## config.mk

```make
export PLATFORM = ihp-sg13g2
export DESIGN_NAME = pipe_hazard_ctrl_flat
export DESIGN_NICKNAME = d
export VERILOG_FILES = /design/src/rtl/pipe_ctrl_pkg.sv /design/src/rtl/pipe_hazard_ctrl_if.sv /design/src/rtl/pipe_hazard_detect.sv /design/src/rtl/pipe_hazard_ctrl.sv /design/src/flat_wrapper.sv
export SDC_FILE = /design/constraint.sdc
export NUM_CORES = 1
export LEC_CHECK = 0
export BUFFER_PORTS_ARGS = -buffer_cell sg13g2_buf_2
export CORE_AREA = 35 35 98 101
export DETAILED_ROUTE_END_ITERATION = 8
export DIE_AREA = 0 0 133 136
export GPL_TIMING_DRIVEN = 0
export PLACE_DENSITY_LB_ADDON = 0.05
export SYNTH_ARGS = -nofsm -noshare
export SYNTH_HDL_FRONTEND = slang
export SYNTH_SLANG_ARGS = --single-unit
```

## constraint.sdc

```tcl
create_clock -name CLK -period 1.4 [get_ports CLK]
set_input_delay 0.21 -clock CLK [delete_from_list [all_inputs] [get_ports CLK]]
set_output_delay 0.21 -clock CLK [all_outputs]
set_load 0.005 [all_outputs]
```

## src/rtl/pipe_ctrl_pkg.sv

```systemverilog
// Shared definitions for the pipeline sequencing controller and the
// pipeline registers it steers: controller state encoding, the default
// memory-wait timeout and the NOP/bubble constants loaded on a flush.
package pipe_ctrl_pkg;

   typedef enum logic [1:0] {
      ST_RUN      = 2'd0,
      ST_MEM_WAIT = 2'd1,
      ST_HALT     = 2'd2
   } pipe_state_e;

   // Default number of consecutive memory-wait cycles tolerated before halting
   localparam int MEM_TIMEOUT_DEF = 15;

   // Wait counter width, wide enough for any timeout in 1..255
   localparam int WAIT_W = 8;

   // Contents a flushed IF/ID register loads (encodes a NOP)
   localparam logic [15:0] NOP_INSTR = 16'h0000;

   // Control bits a bubble carries: no register write, no memory access
   localparam logic BUBBLE_REG_WRITE = 1'b0;
   localparam logic BUBBLE_MEM_READ  = 1'b0;
   localparam logic BUBBLE_MEM_WRITE = 1'b0;

endpackage

```

## src/rtl/pipe_hazard_ctrl_if.sv

```systemverilog
// Hazard inputs and pipeline-register controls of pipe_hazard_ctrl.
// master = pipeline side (drives hazard sources, receives controls),
// slave  = controller. Handshake: a memory access in MEM is pending while
// mem_req is high; it completes in the cycle mem_ready is high, and until
// then the controller holds PC..EX/MEM and lets MEM/WB take a bubble.
interface pipe_hazard_ctrl_if #(
   parameter int ADDR_W = 4,
   parameter int CNT_W  = 16
);
   logic [ADDR_W-1:0] id_rs1;
   logic [ADDR_W-1:0] id_rs2;
   logic              id_use_rs1;
   logic              id_use_rs2;
   logic              ex_mem_read;
   logic [ADDR_W-1:0] ex_rd;
   logic              branch_taken;
   logic              mem_req;
   logic              mem_ready;

   logic              pc_en;
   logic              ifid_en;
   logic              idex_en;
   logic              exmem_en;
   logic              memwb_en;
   logic              ifid_flush;
   logic              idex_flush;
   logic              memwb_bubble;
   logic              halted;
   logic [CNT_W-1:0]  stall_cnt;
   logic [CNT_W-1:0]  flush_cnt;
   logic [1:0]        dbg_state;

   modport master (
      output id_rs1, id_rs2, id_use_rs1, id_use_rs2, ex_mem_read, ex_rd,
             branch_taken, mem_req, mem_ready,
      input  pc_en, ifid_en, idex_en, exmem_en, memwb_en, ifid_flush,
             idex_flush, memwb_bubble, halted, stall_cnt, flush_cnt, dbg_state
   );

   modport slave (
      input  id_rs1, id_rs2, id_use_rs1, id_use_rs2, ex_mem_read, ex_rd,
             branch_taken, mem_req, mem_ready,
      output pc_en, ifid_en, idex_en, exmem_en, memwb_en, ifid_flush,
             idex_flush, memwb_bubble, halted, stall_cnt, flush_cnt, dbg_state
   );
endinterface

```

## src/rtl/pipe_hazard_detect.sv

```systemverilog
// Combinational load-use comparator: the ID instruction reads a register
// that the load currently in EX will write. Register 0 is compared like any
// other register.
module pipe_hazard_detect #(
   parameter int ADDR_W = 4
) (
   input  logic [ADDR_W-1:0] i_id_rs1,
   input  logic [ADDR_W-1:0] i_id_rs2,
   input  logic              i_id_use_rs1,
   input  logic              i_id_use_rs2,
   input  logic              i_ex_mem_read,
   input  logic [ADDR_W-1:0] i_ex_rd,
   output logic              o_load_use
);
   logic w_hit_rs1;
   logic w_hit_rs2;

   assign w_hit_rs1  = i_id_use_rs1 && (i_id_rs1 == i_ex_rd);
   assign w_hit_rs2  = i_id_use_rs2 && (i_id_rs2 == i_ex_rd);
   assign o_load_use = i_ex_mem_read && (w_hit_rs1 || w_hit_rs2);
endmodule

```

## src/rtl/pipe_hazard_ctrl.sv

```systemverilog
// Pipeline sequencing controller for the 16-bit five-stage core.
// Registered state RUN / MEM_WAIT / HALT; all controls are combinational
// from state and inputs. Priority: HALT > memory freeze > taken branch >
// load-use > normal. Optional performance counters: PIPE_PERF_CNT_EN.
module pipe_hazard_ctrl
   import pipe_ctrl_pkg::*;
#(
   parameter int ADDR_W      = 4,
   parameter int MEM_TIMEOUT = MEM_TIMEOUT_DEF,
   parameter int CNT_W       = 16
) (
   input logic               CLK,
   input logic               reset,
   pipe_hazard_ctrl_if.slave bus
);
   localparam logic [1:0] S_RUN      = ST_RUN;
   localparam logic [1:0] S_MEM_WAIT = ST_MEM_WAIT;
   localparam logic [1:0] S_HALT     = ST_HALT;

   logic [1:0]        r_state;
   logic [1:0]        w_state_nxt;
   logic [WAIT_W-1:0] r_wait_cnt;
   logic [WAIT_W-1:0] w_wait_nxt;
   logic              r_halted;
   logic              w_halted_nxt;
   logic              w_freeze;
   logic              w_load_use;
   logic              w_pc_en, w_ifid_en, w_idex_en, w_exmem_en, w_memwb_en;
   logic              w_ifid_flush, w_idex_flush, w_memwb_bubble;

   assign w_freeze = bus.mem_req && !bus.mem_ready;

   pipe_hazard_detect #(.ADDR_W(ADDR_W)) u_detect (
      .i_id_rs1      (bus.id_rs1),
      .i_id_rs2      (bus.id_rs2),
      .i_id_use_rs1  (bus.id_use_rs1),
      .i_id_use_rs2  (bus.id_use_rs2),
      .i_ex_mem_read (bus.ex_mem_read),
      .i_ex_rd       (bus.ex_rd),
      .o_load_use    (w_load_use)
   );

   // Next state: enter MEM_WAIT on a freeze, count wait cycles, halt on timeout
   always_comb begin
      w_state_nxt  = r_state;
      w_wait_nxt   = r_wait_cnt;
      w_halted_nxt = r_halted;
      case (r_state)
         S_RUN: begin
            if (w_freeze) begin
               w_state_nxt = S_MEM_WAIT;
               w_wait_nxt  = WAIT_W'(1);
            end
         end
         S_MEM_WAIT: begin
            if (!w_freeze) begin
               w_state_nxt = S_RUN;
               w_wait_nxt  = '0;
            end else if (r_wait_cnt == WAIT_W'(MEM_TIMEOUT)) begin
               w_state_nxt  = S_HALT;
               w_halted_nxt = 1'b1;
            end else if (r_wait_cnt != '1) begin
               w_wait_nxt = r_wait_cnt + WAIT_W'(1);
            end
         end
         S_HALT: begin
            w_state_nxt = S_HALT;
         end
         default: begin
            w_state_nxt = S_RUN;
            w_wait_nxt  = '0;
         end
      endcase
   end

   // State, wait counter and sticky halt flag; only reset leaves HALT
   always_ff @(posedge CLK) begin
      if (reset) begin
         r_state    <= S_RUN;
         r_wait_cnt <= '0;
         r_halted   <= 1'b0;
      end else begin
         r_state    <= w_state_nxt;
         r_wait_cnt <= w_wait_nxt;
         r_halted   <= w_halted_nxt;
      end
   end

   // Pipeline-register controls by priority; reset leaves every register enabled
   always_comb begin
      w_pc_en        = 1'b1;
      w_ifid_en      = 1'b1;
      w_idex_en      = 1'b1;
      w_exmem_en     = 1'b1;
      w_memwb_en     = 1'b1;
      w_ifid_flush   = 1'b0;
      w_idex_flush   = 1'b0;
      w_memwb_bubble = 1'b0;
      if (reset) begin
         w_pc_en = 1'b1;
      end else if (r_state == S_HALT) begin
         w_pc_en    = 1'b0;
         w_ifid_en  = 1'b0;
         w_idex_en  = 1'b0;
         w_exmem_en = 1'b0;
         w_memwb_en = 1'b0;
      end else if (w_freeze) begin
         // Everything up to EX/MEM holds; branch/load-use re-evaluated later
         w_pc_en        = 1'b0;
         w_ifid_en      = 1'b0;
         w_idex_en      = 1'b0;
         w_exmem_en     = 1'b0;
         w_memwb_bubble = 1'b1;
      end else if (bus.branch_taken) begin
         w_ifid_flush = 1'b1;
         w_idex_flush = 1'b1;
      end else if (w_load_use) begin
         w_pc_en      = 1'b0;
         w_ifid_en    = 1'b0;
         w_idex_flush = 1'b1;
      end
   end

   assign bus.pc_en        = w_pc_en;
   assign bus.ifid_en      = w_ifid_en;
   assign bus.idex_en      = w_idex_en;
   assign bus.exmem_en     = w_exmem_en;
   assign bus.memwb_en     = w_memwb_en;
   assign bus.ifid_flush   = w_ifid_flush;
   assign bus.idex_flush   = w_idex_flush;
   assign bus.memwb_bubble = w_memwb_bubble;
   assign bus.halted       = r_halted;
   assign bus.dbg_state    = r_state;

`ifdef PIPE_PERF_CNT_EN
   logic [CNT_W-1:0] r_stall_cnt;
   logic [CNT_W-1:0] r_flush_cnt;

   // Saturating stall and flush cycle counters
   always_ff @(posedge CLK) begin
      if (reset) begin
         r_stall_cnt <= '0;
         r_flush_cnt <= '0;
      end else begin
         if (!w_pc_en && (r_state != S_HALT) && (r_stall_cnt != '1))
            r_stall_cnt <= r_stall_cnt + CNT_W'(1);
         if ((w_ifid_flush || w_idex_flush) && (r_flush_cnt != '1))
            r_flush_cnt <= r_flush_cnt + CNT_W'(1);
      end
   end

   assign bus.stall_cnt = r_stall_cnt;
   assign bus.flush_cnt = r_flush_cnt;
`else
   assign bus.stall_cnt = {CNT_W{1'b0}};
   assign bus.flush_cnt = {CNT_W{1'b0}};
`endif
endmodule
```

## src/flat_wrapper.sv

```systemverilog
// flat-port wrapper written by rule: the top's interface ports become plain ports
module pipe_hazard_ctrl_flat import pipe_ctrl_pkg::*;
#(
   parameter int ADDR_W      = 4,
   parameter int MEM_TIMEOUT = MEM_TIMEOUT_DEF,
   parameter int CNT_W       = 16
)
  (CLK, reset, bus_id_rs1, bus_id_rs2, bus_id_use_rs1, bus_id_use_rs2, bus_ex_mem_read, bus_ex_rd, bus_branch_taken, bus_mem_req, bus_mem_ready, bus_pc_en, bus_ifid_en, bus_idex_en, bus_exmem_en, bus_memwb_en, bus_ifid_flush, bus_idex_flush, bus_memwb_bubble, bus_halted, bus_stall_cnt, bus_flush_cnt, bus_dbg_state);
  pipe_hazard_ctrl_if #(.ADDR_W(ADDR_W), .CNT_W(CNT_W)) bus_i ();
  input logic CLK;
  input logic reset;
  input wire logic [$bits(bus_i.id_rs1)-1:0] bus_id_rs1;
  input wire logic [$bits(bus_i.id_rs2)-1:0] bus_id_rs2;
  input wire logic [$bits(bus_i.id_use_rs1)-1:0] bus_id_use_rs1;
  input wire logic [$bits(bus_i.id_use_rs2)-1:0] bus_id_use_rs2;
  input wire logic [$bits(bus_i.ex_mem_read)-1:0] bus_ex_mem_read;
  input wire logic [$bits(bus_i.ex_rd)-1:0] bus_ex_rd;
  input wire logic [$bits(bus_i.branch_taken)-1:0] bus_branch_taken;
  input wire logic [$bits(bus_i.mem_req)-1:0] bus_mem_req;
  input wire logic [$bits(bus_i.mem_ready)-1:0] bus_mem_ready;
  output wire logic [$bits(bus_i.pc_en)-1:0] bus_pc_en;
  output wire logic [$bits(bus_i.ifid_en)-1:0] bus_ifid_en;
  output wire logic [$bits(bus_i.idex_en)-1:0] bus_idex_en;
  output wire logic [$bits(bus_i.exmem_en)-1:0] bus_exmem_en;
  output wire logic [$bits(bus_i.memwb_en)-1:0] bus_memwb_en;
  output wire logic [$bits(bus_i.ifid_flush)-1:0] bus_ifid_flush;
  output wire logic [$bits(bus_i.idex_flush)-1:0] bus_idex_flush;
  output wire logic [$bits(bus_i.memwb_bubble)-1:0] bus_memwb_bubble;
  output wire logic [$bits(bus_i.halted)-1:0] bus_halted;
  output wire logic [$bits(bus_i.stall_cnt)-1:0] bus_stall_cnt;
  output wire logic [$bits(bus_i.flush_cnt)-1:0] bus_flush_cnt;
  output wire logic [$bits(bus_i.dbg_state)-1:0] bus_dbg_state;
  assign bus_i.id_rs1 = bus_id_rs1;
  assign bus_i.id_rs2 = bus_id_rs2;
  assign bus_i.id_use_rs1 = bus_id_use_rs1;
  assign bus_i.id_use_rs2 = bus_id_use_rs2;
  assign bus_i.ex_mem_read = bus_ex_mem_read;
  assign bus_i.ex_rd = bus_ex_rd;
  assign bus_i.branch_taken = bus_branch_taken;
  assign bus_i.mem_req = bus_mem_req;
  assign bus_i.mem_ready = bus_mem_ready;
  assign bus_pc_en = bus_i.pc_en;
  assign bus_ifid_en = bus_i.ifid_en;
  assign bus_idex_en = bus_i.idex_en;
  assign bus_exmem_en = bus_i.exmem_en;
  assign bus_memwb_en = bus_i.memwb_en;
  assign bus_ifid_flush = bus_i.ifid_flush;
  assign bus_idex_flush = bus_i.idex_flush;
  assign bus_memwb_bubble = bus_i.memwb_bubble;
  assign bus_halted = bus_i.halted;
  assign bus_stall_cnt = bus_i.stall_cnt;
  assign bus_flush_cnt = bus_i.flush_cnt;
  assign bus_dbg_state = bus_i.dbg_state;
  pipe_hazard_ctrl #(.ADDR_W(ADDR_W), .MEM_TIMEOUT(MEM_TIMEOUT), .CNT_W(CNT_W)) u_core (.CLK(CLK), .reset(reset), .bus(bus_i));
endmodule
```

; Word-level counts from Yosys, hierarchy flattened
; Cells that the tools add are included.
[word_totals]
output_inout_bits = 43
word_cells = 56
regBits = 11
inputBits = 20
[op_classes]
eq_ne = 10
n_reduce_logical = 10
bitwise_logic = 1
n_mux = 31
add_sub_neg = 1
[ops]
columns = op, count
row1 = 8-bit two-way mux, 4
row2 = 8-bit one-hot mux with 3 select lines, 1
row3 = 1-bit two-way mux, 22
row4 = "3-bit != test, second input constant", 3
row5 = "8-bit by 1-bit adder with 8-bit output, second input constant", 1
row6 = 4-bit == test, 2
row7 = "8-bit by 4-bit == test with 1-bit output, second input constant", 1
row8 = "8-bit != test, second input constant", 1
row9 = 2-bit two-way mux, 3
row10 = 2-bit one-hot mux with 3 select lines, 1
row11 = 1-bit logical AND, 4
row12 = 4-bit AND reduction, 1
row13 = 3-bit AND reduction, 1
row14 = "2-bit by 1-bit == test with 1-bit output, second input constant", 1
row15 = "2-bit == test, second input constant", 1
row16 = 2-bit logical NOT, 1
row17 = "2-bit by 1-bit != test with 1-bit output, second input constant", 1
row18 = 2-bit AND reduction, 1
row19 = 1-bit logical NOT, 1
row20 = 1-bit logical OR, 1
row21 = 1-bit NOT, 1

; Logic depth before layout (Yosys ltp)
; Gate-level depths: netlist of run 1.
[depth]
depth_word = 9
depth_mapped = 6
ltp_nobuf = 5

; By module
; From an unflattened synthesis of run 1, not the netlist that was laid out.
[hier_totals]
hier_cells = 131
area_unflattened_um2 = 1649.3
[by_module_without_submodules]
columns = module, instances, cells_each, seq_area_each_um2, area_per_inst_um2
row1 = pipe_hazard_ctrl, 1, 118, 538.9, 1486.0
row2 = pipe_hazard_detect, 1, 13, 0.0, 163.3

; Worst setup path after synthesis of run 1
; No wires, ideal clock.
[synth_path]
path_type = input-to-output
startpoint = input port bus_ex_rd[1]
endpoint = output port bus_pc_en
required_ns = 1.190
arrival_ns = 0.827
path_buffers = 1
path_stages = 6
slack_ns = 0.363
cell_sequence = xor2_1 -> nor3_1 -> nand4_1 -> a21o_1 -> and2_1 -> buf_1
[synth_via]
elab_chain_len = 9
word_cells_on_any_way = 11
cone_classes = eq/ne (2) / mux (5) / reduce/logical (4)
[synth_lines]
columns = item, line
row1 = start: declaration, flat_wrapper.sv:17  ; input wire logic [$bits(bus_i.ex_rd)-1:0] bus_ex_rd;
row2 = "4-bit == test, on equally long branches", "pipe_hazard_detect.sv:18, pipe_hazard_detect.sv:19"
row3 = "1-bit logical AND, on equally long branches", "pipe_hazard_detect.sv:18, pipe_hazard_detect.sv:19"
row4 = 1-bit logical OR (*), pipe_hazard_detect.sv:20  ; assign o_load_use = i_ex_mem_read && (w_hit_rs1 || w_hit_rs2);
row5 = 1-bit logical AND (*), pipe_hazard_detect.sv:20
row6 = 1-bit two-way mux (*) (5 in a row), --
row7 = end: declaration, flat_wrapper.sv:21  ; output wire logic [$bits(bus_i.pc_en)-1:0] bus_pc_en;
; Every way passes the cells marked *; elsewhere a longest branch is shown, timed or not.

; Final worst setup path of run 1
[layout_path]
startpoint = input port reset
endpoint = output port bus_pc_en
[layout_via]
elab_chain_len = 1
[layout_lines]
columns = item, line
row1 = start: declaration, flat_wrapper.sv:11  ; input logic reset;
row2 = 1-bit two-way mux, pipe_hazard_ctrl.sv:99  ; if (reset) begin
; Every way passes these cells.

==> flow_metrics.env, run 1 <==
export IMPL_outcome="finished clean"
export IMPL_post_drt_wl_per_cell_um=24.66
export IMPL_cts_hold_buf=0
export IMPL_cp_start_kind="primary input"
export IMPL_htree_levels=1
export IMPL_slowest_stage="buf_1"
export IMPL_critPathArrivalTime_ps=1050
export IMPL_yosysWarnings=1
export IMPL_fin_skew_ps=3.995
export IMPL_drc=0
export IMPL_clk_pin_slew_worst_paths_ps=70
export IMPL_path_cells="buf_2, buf_1, inv_1, buf_2, nand2_1, a21o_1, and2_1, buf_1, buf_2"
export IMPL_drv_slew=0
export IMPL_die_x_um=133
export IMPL_grt_pass1_wl_um=7128
export IMPL_hold_ws_ps=181.4
export IMPL_drv_fanout=0
export IMPL_finalHoldViolCount=0
export IMPL_synth_top_area_share_pct=32.35
export IMPL_most_common_layout_cells="36 x buf_1, 35 x buf_2, 32 x tielo, 11 x dfrbpq_1, 11 x tiehi"
export IMPL_syn_inst=135
export IMPL_wl_um=5228
export IMPL_worst_slew_pin_transition_ps=362.0
export IMPL_initial_core_util_pct=43.80
export IMPL_syn_cell_area_um2=1666
export IMPL_fin_nets=233
export IMPL_die_height_um=136
export IMPL_postSynthAreaPerCell_um2=12.34
export IMPL_wl_metal2_um=2303
export IMPL_io_buffers=29
export IMPL_drt_iter0_markers=46
export IMPL_wl_metal4_um=81
export IMPL_critical_path_required_ps=1190
export IMPL_peakVddDrop_mv=1.750
export IMPL_final_cell_area_um2=2283
export IMPL_antenna_found_initial=0
export IMPL_pre_cts_ws_ps=81.19
export IMPL_fmax_mhz=795.6
export IMPL_coreArea_um2=3803
export IMPL_p_leak_nw=105.0
export IMPL_cpLargestDelayFamily="buffers and inverters"
export IMPL_period_needed_ps=1257
export IMPL_die_area_um2=18090
export IMPL_vias=974
export IMPL_rows=16
export IMPL_tns_ps=0
export IMPL_syn_to_final_growth_pct=37.04
export IMPL_cts_buffers=3
export IMPL_rsz0062_at_grt="no"
export IMPL_num_tap_cells=0
export IMPL_gp_congestion=0.5952
export IMPL_worst_slack_ps=143.1
export IMPL_top_layer_used="Metal4"
export IMPL_end_kind="output port"
export IMPL_maxSlewHeadroom_pct=85.56
export IMPL_hp_class="primary input to flip-flop"
export IMPL_grt_overflow_total=0
export IMPL_grt_pass1_vias=945
export IMPL_insertion_delay_ps=170
export IMPL_final_common_cell="buf_1"
export IMPL_root_buffer="buf_2"
export IMPL_slowest_delay_ps=150
export IMPL_synth_seq_area_share_pct=32.35
export IMPL_cts_tree="done"
export IMPL_synth_seq_cells=11
export IMPL_drive_above_1_share_pct=18.87
export IMPL_grtUsageTotal_pct=3.797
export IMPL_netlist_top_cells_area="dfrbpq_1 32%, buf_1 15%, a21oi_1 5.4%"
export IMPL_post_cts_setup_buffers=0
export IMPL_cpMostUsedCell="buf_2"
export IMPL_drv_cap=0
export IMPL_diodes=0
export IMPL_metal3_length_um=2843
export IMPL_clockBufferDepth=2
export IMPL_p_per_area_nw_per_um2=286.7
export IMPL_crit_fanout=8
export IMPL_hpwl_um=4705
export IMPL_avgViaCountPerCell=4.594
export IMPL_fillCellCount=215
export IMPL_crit_type="primary input to output port"
export IMPL_finalCritPeriodShare_pct=89.78
export IMPL_worst_path_buf_inv=6
export IMPL_io_pin_count=63
export IMPL_dr_pass1_iters=4
export IMPL_synth_top_area_cell="dfrbpq_1"
export IMPL_report_final_setup_viol=0
export IMPL_postLayoutCoreUtil_pct=60.02
export IMPL_grt_max_degree=9
export IMPL_ant_nets=0
export IMPL_clock_sinks=11
export IMPL_post_dp_cell_area_um2=2248
export IMPL_ys_types=30
sequential cells by signal (all words and copies together) (netlist names):
signal / count
u_core.bus.dbg_state: 2
u_core.bus.halted: 1
u_core.r_wait_cnt: 8
report_power, final:
group / internal [mW] / total (mW) / switching (mW)
clock: 0.0450 / 0.112 / 0.0664
combinational: 0.0530 / 0.115 / 0.0618
sequential: 0.425 / 0.428 / 0.00275
cells in the mapped netlist:
| cell | instances |
|---|---|
| nand2_1 | 10 |
| nor2b_2 | 1 |
| nor2_1 | 3 |
| and3_1 | 2 |
| xnor2_1 | 2 |
| dfrbpq_1 | 11 |
| or3_1 | 1 |
| buf_1 | 34 |
| or2_1 | 1 |
| or4_1 | 1 |
| and2_1 | 2 |
| tiehi | 1 |
| a22oi_1 | 1 |
| nand3_1 | 6 |
| nand4_1 | 5 |
| buf_2 | 2 |
| nor2_2 | 3 |
| inv_1 | 8 |
| o21ai_1 | 4 |
| a21oi_1 | 10 |
| nor3_1 | 7 |
| and3_2 | 1 |
| and4_1 | 1 |
| nor4_1 | 2 |
| xor2_1 | 6 |
| tielo | 1 |
| mux2_1 | 1 |
| a21o_1 | 2 |
| a221oi_1 | 2 |
| nand2b_1 | 4 |
worst reg2reg max path, stage by stage (launching register included):
cell,delay [ps]
dfrbpq_1,260
or4_1,160
nor2_2,60
a221oi_1,340
mux2_1,240
nor2_2,40
per-stage QoR:
step	power, mW	instances
finish	0.6545	212
CTS	0.6510	212
global placement	0.5370	205
global route	0.6864	212
floorplan	0.5021	176
detailed placement	0.5405	208
layer usage:
| layer | GRT usage, % | up-vias |
|---|---|---|
| Metal1 | - | 541 |
| Metal2 | 7.606 | 416 |
| Metal3 | 7.543 | 17 |
| Metal4 | 0 | 0 |
| Metal5 | 0 | - |
cell type report:
class	instances	area (um^2)	area share, %
buffer	36	264.9	11.61
clock buffer	3	27.22	1.192
clock inverter	1	5.443	0.2385
inverter	8	43.55	1.908
multi-input combinational	78	803.8	35.21
sequential	11	538.9	23.61
tie	43	312.1	13.67
timing repair buffer	32	286.7	12.56
worst paths after layout:
kind	start	end	slack (ps)	cells past startpoint
worst max-delay path	reset	bus_pc_en	140	9
worst min-delay path	reset	u_core.r_wait_cnt[3]	180	2
worst max register to register	u_core.r_wait_cnt[5]	u_core.r_wait_cnt[0]	170	5
worst min register to register	u_core.bus.halted	u_core.bus.halted	310	2
cells by family (layout without fill, tap and decap cells):
group           after synthesis  count (layout)  synth area share, %
mux                           1               1                1.089
flops                        11              11                32.35
xor+xnor                      8               8                6.972
other cells                   2              43               0.8715
compound gates               19              19                11.54
simple gates                 50              50                28.65
buf+inv                      44              80                18.52
repair_timing:
item,CTS,global route
resized for setup,0,1
setup endpoints to repair,0,1
endpoints found under the hold margin,0,0
No activity file was read; power rests on OpenSTA's default activity.
==> inputs of run 2 (changes only) <==
--- a/config.mk
+++ b/config.mk
@@ -6,9 +6,12 @@
 export NUM_CORES = 1
 export LEC_CHECK = 0
 export BUFFER_PORTS_ARGS = -buffer_cell sg13g2_buf_2
-export CORE_AREA = 35 35 98 101
+export CELL_PAD_IN_SITES_DETAIL_PLACEMENT = 0
+export CELL_PAD_IN_SITES_GLOBAL_PLACEMENT = 1
+export CORE_ASPECT_RATIO = 1.25
+export CORE_UTILIZATION = 32
+export CTS_CLUSTER_SIZE = 8
 export DETAILED_ROUTE_END_ITERATION = 8
-export DIE_AREA = 0 0 133 136
 export GPL_TIMING_DRIVEN = 0
 export PLACE_DENSITY_LB_ADDON = 0.05
 export SYNTH_ARGS = -nofsm -noshare
==> flow_metrics.env, run 2 (same netlist as run 1, synthesis figures left out) <==
export IMPL_peakVddDrop_mv=2.767
export IMPL_final_common_cell="buf_1"
export IMPL_clock_sinks=11
export IMPL_p_leak_nw=162.8
export IMPL_grt_pass1_wl_um=6451
export IMPL_maxSlewHeadroom_pct=86.90
export IMPL_worst_slew_pin_transition_ps=328.4
export IMPL_max_flop_register="u_core.r_wait_cnt"
export IMPL_grt_pass1_vias=1008
export IMPL_multi_input_area_um2=803.8
export IMPL_drv_slew=0
export IMPL_ctsResizeCount=0
export IMPL_post_drt_wl_per_cell_um=19.32
export IMPL_cts_tree="done"
export IMPL_p_total_mw=0.6942
export IMPL_period_needed_ps=1261
export IMPL_finalHoldViolCount=0
export IMPL_dr_pass1_iters=4
export IMPL_fin_nets=233
export IMPL_grtUsageTotal_pct=5.138
export IMPL_cts_hold_buf=0
export IMPL_root_buffer="buf_4"
export IMPL_drt_iter0_markers=58
export IMPL_report_final_setup_viol=0
export IMPL_antenna_found_initial=0
export IMPL_grt_max_degree=9
export IMPL_rows=20
export IMPL_rsz0062_at_grt="no"
export IMPL_critPathArrivalTime_ps=1050
export IMPL_initial_core_util_pct=34.51
export IMPL_clockBufferDepth=2
export IMPL_vias=975
export IMPL_htree_levels=1
export IMPL_syn_to_final_growth_pct=38.02
export IMPL_end_kind="output port"
export IMPL_finalCritPeriodShare_pct=90.09
export IMPL_grt_overflow_total=0
export IMPL_final_seq_area_um2=538.9
export IMPL_gp_congestion=0.5685
export IMPL_cts_buffers=3
export IMPL_drive_above_1_share_pct=18.87
export IMPL_drc=0
export IMPL_crit_fanout=8
export IMPL_wl_um=4095
export IMPL_post_cts_setup_buffers=0
export IMPL_crit_type="primary input to output port"
export IMPL_hpwl_um=3554
export IMPL_critical_path_required_ps=1190
export IMPL_p_per_area_nw_per_um2=302.0
export IMPL_tns_ps=0
export IMPL_avgViaCountPerCell=4.599
export IMPL_fin_skew_ps=3.958
export IMPL_hp_class="primary input to flip-flop"
export IMPL_die_x_um=99.53
export IMPL_die_area_um2=11510
export IMPL_die_height_um=115.7
export IMPL_most_common_layout_cells="36 x buf_1, 32 x buf_2, 32 x tielo, 11 x dfrbpq_1, 11 x tiehi"
export IMPL_outcome="finished clean"
export IMPL_cp_start_kind="primary input"
export IMPL_coreArea_um2=4826
export IMPL_drv_cap=0
export IMPL_ant_nets=0
export IMPL_io_pin_count=63
export IMPL_fillCellCount=321
export IMPL_clk_pin_slew_worst_paths_ps=40
export IMPL_largest_register_ffs=8
export IMPL_fmax_mhz=792.8
export IMPL_diodes=0
export IMPL_drv_fanout=0
export IMPL_insertion_delay_ps=170
export IMPL_io_buffers=29
export IMPL_num_tap_cells=0
## run 2: cell types whose count changed in the layout (fill, tap and decap cells not counted)
cell   before  now
buf_2      35   32
buf_4       0    3
## run 2: worst max-delay path, cell delays in order
cell,delay [ps]
buf_2,70
buf_1,160
inv_1,80
buf_2,140
nand2_1,60
a21o_1,110
and2_1,80
buf_1,60
buf_2,70
## run 2: final timing paths
check	startpoint	to	slack, ps	cells after the start
setup / recovery	reset	bus_pc_en	140	9
hold / removal	reset	u_core.r_wait_cnt[3]	180	2
setup reg to reg	u_core.r_wait_cnt[5]	u_core.r_wait_cnt[0]	220	5
hold reg to reg	u_core.bus.halted	u_core.bus.halted	300	2
## run 2: per-stage QoR
| stage | area, um^2 | hold WS, ps | std cells | setup slack, ps | utilization (%) |
|---|---|---|---|---|---|
| after detailed placement | 2248 | 292.0 | 208 | 75.12 | 46.58 |
| after CTS | 2297 | 178.0 | 212 | 72.35 | 47.59 |
| final | 2299 | 180.2 | 212 | 138.7 | 47.63 |
| after floorplan | 1963 | 275.4 | 176 | 363.2 | - |
| after global routing | 2299 | 177.3 | 212 | 20.24 | 47.63 |
| after global placement | 2226 | 280.5 | 205 | 167.7 | 46.13 |
## run 2: area by class of cell
cell class	count	area share [%]
Buffer	36	11.52
Clock buffer	3	1.894
Clock inverter	1	0.2368
Inverter	8	1.894
Multi-Input combinational cell	78	34.96
Sequential cell	11	23.44
Tie cell	43	13.58
Timing Repair Buffer	32	12.47
## run 2: power breakdown
part / switching [mW] / internal, mW / total, mW
sequential: 0.00284 / 0.428 / 0.431
combinational: 0.0575 / 0.0529 / 0.110
clock: 0.0718 / 0.0810 / 0.153
total: 0.132 / 0.562 / 0.694
## run 2: routing by layer
layer   vias to the layer above  global-route usage [%]  routed length, um  share of wire (%)
Metal3                       29                   8.249               1876                 46
Metal5                        -                       0                  0                  0
Metal2                      404                   12.66               2061                 50
Metal1                      542                       -                  -                  -
Metal4                        0                       0                157                3.8
==> inputs of run 3 (changes only) <==
--- a/config.mk
+++ b/config.mk
@@ -5,6 +5,7 @@
 export SDC_FILE = /design/constraint.sdc
 export NUM_CORES = 1
 export LEC_CHECK = 0
+export ABC_AREA = 1
 export BUFFER_PORTS_ARGS = -buffer_cell sg13g2_buf_2
 export CELL_PAD_IN_SITES_DETAIL_PLACEMENT = 0
 export CELL_PAD_IN_SITES_GLOBAL_PLACEMENT = 1
@@ -13,7 +14,7 @@
 export CTS_CLUSTER_SIZE = 8
 export DETAILED_ROUTE_END_ITERATION = 8
 export GPL_TIMING_DRIVEN = 0
-export PLACE_DENSITY_LB_ADDON = 0.05
+export PLACE_DENSITY_LB_ADDON = 0.1
 export SYNTH_ARGS = -nofsm -noshare
 export SYNTH_HDL_FRONTEND = slang
 export SYNTH_SLANG_ARGS = --single-unit
==> flow_metrics.env, run 3 <==
export IMPL_insertion_delay_ps=170
export IMPL_grt_overflow_total=0
export IMPL_fin_skew_ps=2.836
export IMPL_worst_path_buf_inv=5
export IMPL_synth_seq_area_share_pct=29.01
export IMPL_outcome="finished clean"
export IMPL_cts_hold_buf=0
export IMPL_slowest_delay_ps=180
export IMPL_r2r_start="u_core.bus.dbg_state[0]"
export IMPL_crit_start="reset"
export IMPL_netlist_top_cells_area="dfrbpq_1 29%, buf_1 14%, nand2_1 12%"
export IMPL_syn_to_final_growth_pct=33.59
export IMPL_grtUsageTotal_pct=4.792
export IMPL_cpMostUsedCell="buf_1"
export IMPL_tns_ps=0
export IMPL_largest_register_ffs=8
export IMPL_worst_slew_pin_transition_ps=196.5
export IMPL_slowest_stage="inv_1"
export IMPL_drv_slew=0
export IMPL_critical_path_required_ps=1190
export IMPL_grt_max_degree=9
export IMPL_htree_levels=1
export IMPL_syn_cell_area_um2=1858
export IMPL_most_common_layout_cells="37 x buf_1, 32 x tielo, 30 x nand2_1, 30 x buf_2, 21 x inv_1"
export IMPL_clock_sinks=11
export IMPL_antenna_found_initial=0
export IMPL_synth_seq_cells=11
export IMPL_hpwl_um=3598
export IMPL_final_common_cell="buf_1"
export IMPL_end_kind="output port"
export IMPL_ys_types=25
export IMPL_rows=22
export IMPL_postSynthAreaPerCell_um2=10.68
export IMPL_fillCellCount=390
export IMPL_synth_common_cells="35 x buf_1, 30 x nand2_1, 20 x inv_1"
export IMPL_root_buffer="buf_4"
export IMPL_fin_nets=271
export IMPL_critical_path_depth=8
export IMPL_r2r_end="u_core.r_wait_cnt[0]"
export IMPL_p_leak_nw=199.6
export IMPL_synth_top_area_share_pct=29.01
export IMPL_cpLargestDelayFamily="buffers and inverters"
export IMPL_synth_top_area_cell="dfrbpq_1"
export IMPL_gp_congestion=0.5571
export IMPL_clk_pin_slew_worst_paths_ps=40
export IMPL_die_height_um=120.2
export IMPL_ctsResizeCount=0
export IMPL_cp_start_kind="primary input"
export IMPL_hp_class="primary input to flip-flop"
export IMPL_ff2ff_path_depth=10
export IMPL_hold_path_startpoint="reset"
export IMPL_post_cts_setup_buffers=0
export IMPL_p_per_area_nw_per_um2=286.7
export IMPL_drive_above_1_share_pct=19.20
export IMPL_crit_type="primary input to output port"
export IMPL_grt_pass1_wl_um=6523
export IMPL_peakVddDrop_mv=3.251
export IMPL_wl_um=4104
export IMPL_critPathArrivalTime_ps=1020
export IMPL_maxSlewHeadroom_pct=92.16
export IMPL_ant_nets=0
export IMPL_period_needed_ps=1234
export IMPL_drc=0
export IMPL_io_pin_count=63
export IMPL_crit_fanout=8
export IMPL_post_drt_wl_per_cell_um=16.42
export IMPL_syn_inst=174
export IMPL_max_flop_register="u_core.r_wait_cnt"
export IMPL_io_buffers=29
export IMPL_drt_iter0_markers=35
export IMPL_diodes=0
export IMPL_rrSetupSlack_ps=250
export IMPL_ys_flop_type="dfrbpq_1"
export IMPL_synth_most_common_cell="buf_1"
export IMPL_finalHoldViolCount=0
export IMPL_report_final_setup_viol=0
export IMPL_grt_pass1_vias=1116
export IMPL_fmax_mhz=810.6
export IMPL_finalCritPeriodShare_pct=88.12
export IMPL_die_x_um=103.2
export IMPL_coreArea_um2=5628
export IMPL_rsz0062_at_grt="no"
export IMPL_drv_cap=0
export IMPL_drv_fanout=0
export IMPL_cts_tree="done"
export IMPL_initial_core_util_pct=33.01
export IMPL_avgViaCountPerCell=4.100
export IMPL_clockBufferDepth=2
export IMPL_num_tap_cells=0
export IMPL_path_cells="buf_1, buf_1, inv_1, nand2_1, o21ai_1, a21oi_1, buf_1, buf_2"
export IMPL_hold_ws_ps=159.3
export IMPL_dr_pass1_iters=4
export IMPL_yosysWarnings=1
export IMPL_cts_buffers=3
export IMPL_vias=1025
export IMPL_crit_end="bus_pc_en"
export IMPL_die_area_um2=12400
==> run 3: changes by cell type after synthesis, moves of 3 or more <==
cell | previous run | this run
inv_2 | 0 | 3
inv_1 | 8 | 20
nand2_1 | 10 | 30
xor2_1 | 6 | 1
nand4_1 | 5 | 0
nand2b_1 | 4 | 1
nor2_1 | 3 | 15
nand3_1 | 6 | 14
nor2b_1 | 0 | 6
a21oi_1 | 10 | 6
nand2_2 | 0 | 3
==> run 3: kinds of logic after synthesis <==
| logic type | share of synthesized area, % |
|---|---|
| XOR/XNOR | 3.125 |
| other | 0.7813 |
| flip-flops | 29.01 |
| AO/OA/AOI/OAI | 6.832 |
| AND/OR/NAND/NOR | 38.48 |
| buffers and inverters | 21.78 |
==> run 3: layer usage <==
metal,wire (um),global-route usage [%],vias to the layer above
Metal3,1866,7.618,8
Metal5,0,0,-
Metal2,2210,12.21,396
Metal4,27,0,0
Metal1,-,-,621
==> run 3: final cells by class <==
| type | instances | area (um^2) | area share (%) |
|---|---|---|---|
| Sequential cell | 11 | 538.9 | 21.71 |
| Timing Repair Buffer | 31 | 277.6 | 11.18 |
| Inverter | 24 | 141.5 | 5.702 |
| Multi-Input combinational cell | 101 | 899.9 | 36.26 |
| Tie cell | 43 | 312.1 | 12.57 |
| Buffer | 36 | 263.1 | 10.60 |
| Clock buffer | 3 | 43.55 | 1.754 |
| Clock inverter | 1 | 5.443 | 0.2193 |
==> run 3: power breakdown <==
group	switching, mW	internal [mW]
Clock	0.0706	0.0810
Combinational	0.0664	0.0576
Sequential	0.00362	0.432
Total	0.141	0.571
==> run 3: worst min-delay path by stage <==
stage                              endpoint  slack [ps]  cells after the start
finish                    u_core.bus.halted         160                      2
global route              u_core.bus.halted         170                      2
CTS                       u_core.bus.halted         160                      2
detailed placement  u_core.bus.dbg_state[0]         290                      1
global placement    u_core.bus.dbg_state[0]         290                      1
floorplan           u_core.bus.dbg_state[0]         270                      1
==> run 3: stage by stage <==
step	std cells	worst slack, ps	util (%)	total power [mW]	cell area, um^2
floorplan	215	404.9	-	0.5215	2156
global placement	244	192.3	42.97	0.5592	2419
detailed placement	246	158.0	43.23	0.5604	2433
CTS	250	156.2	44.10	0.7129	2482
global route	250	42.11	44.10	0.7522	2482
finish	250	166.3	44.10	0.7116	2482
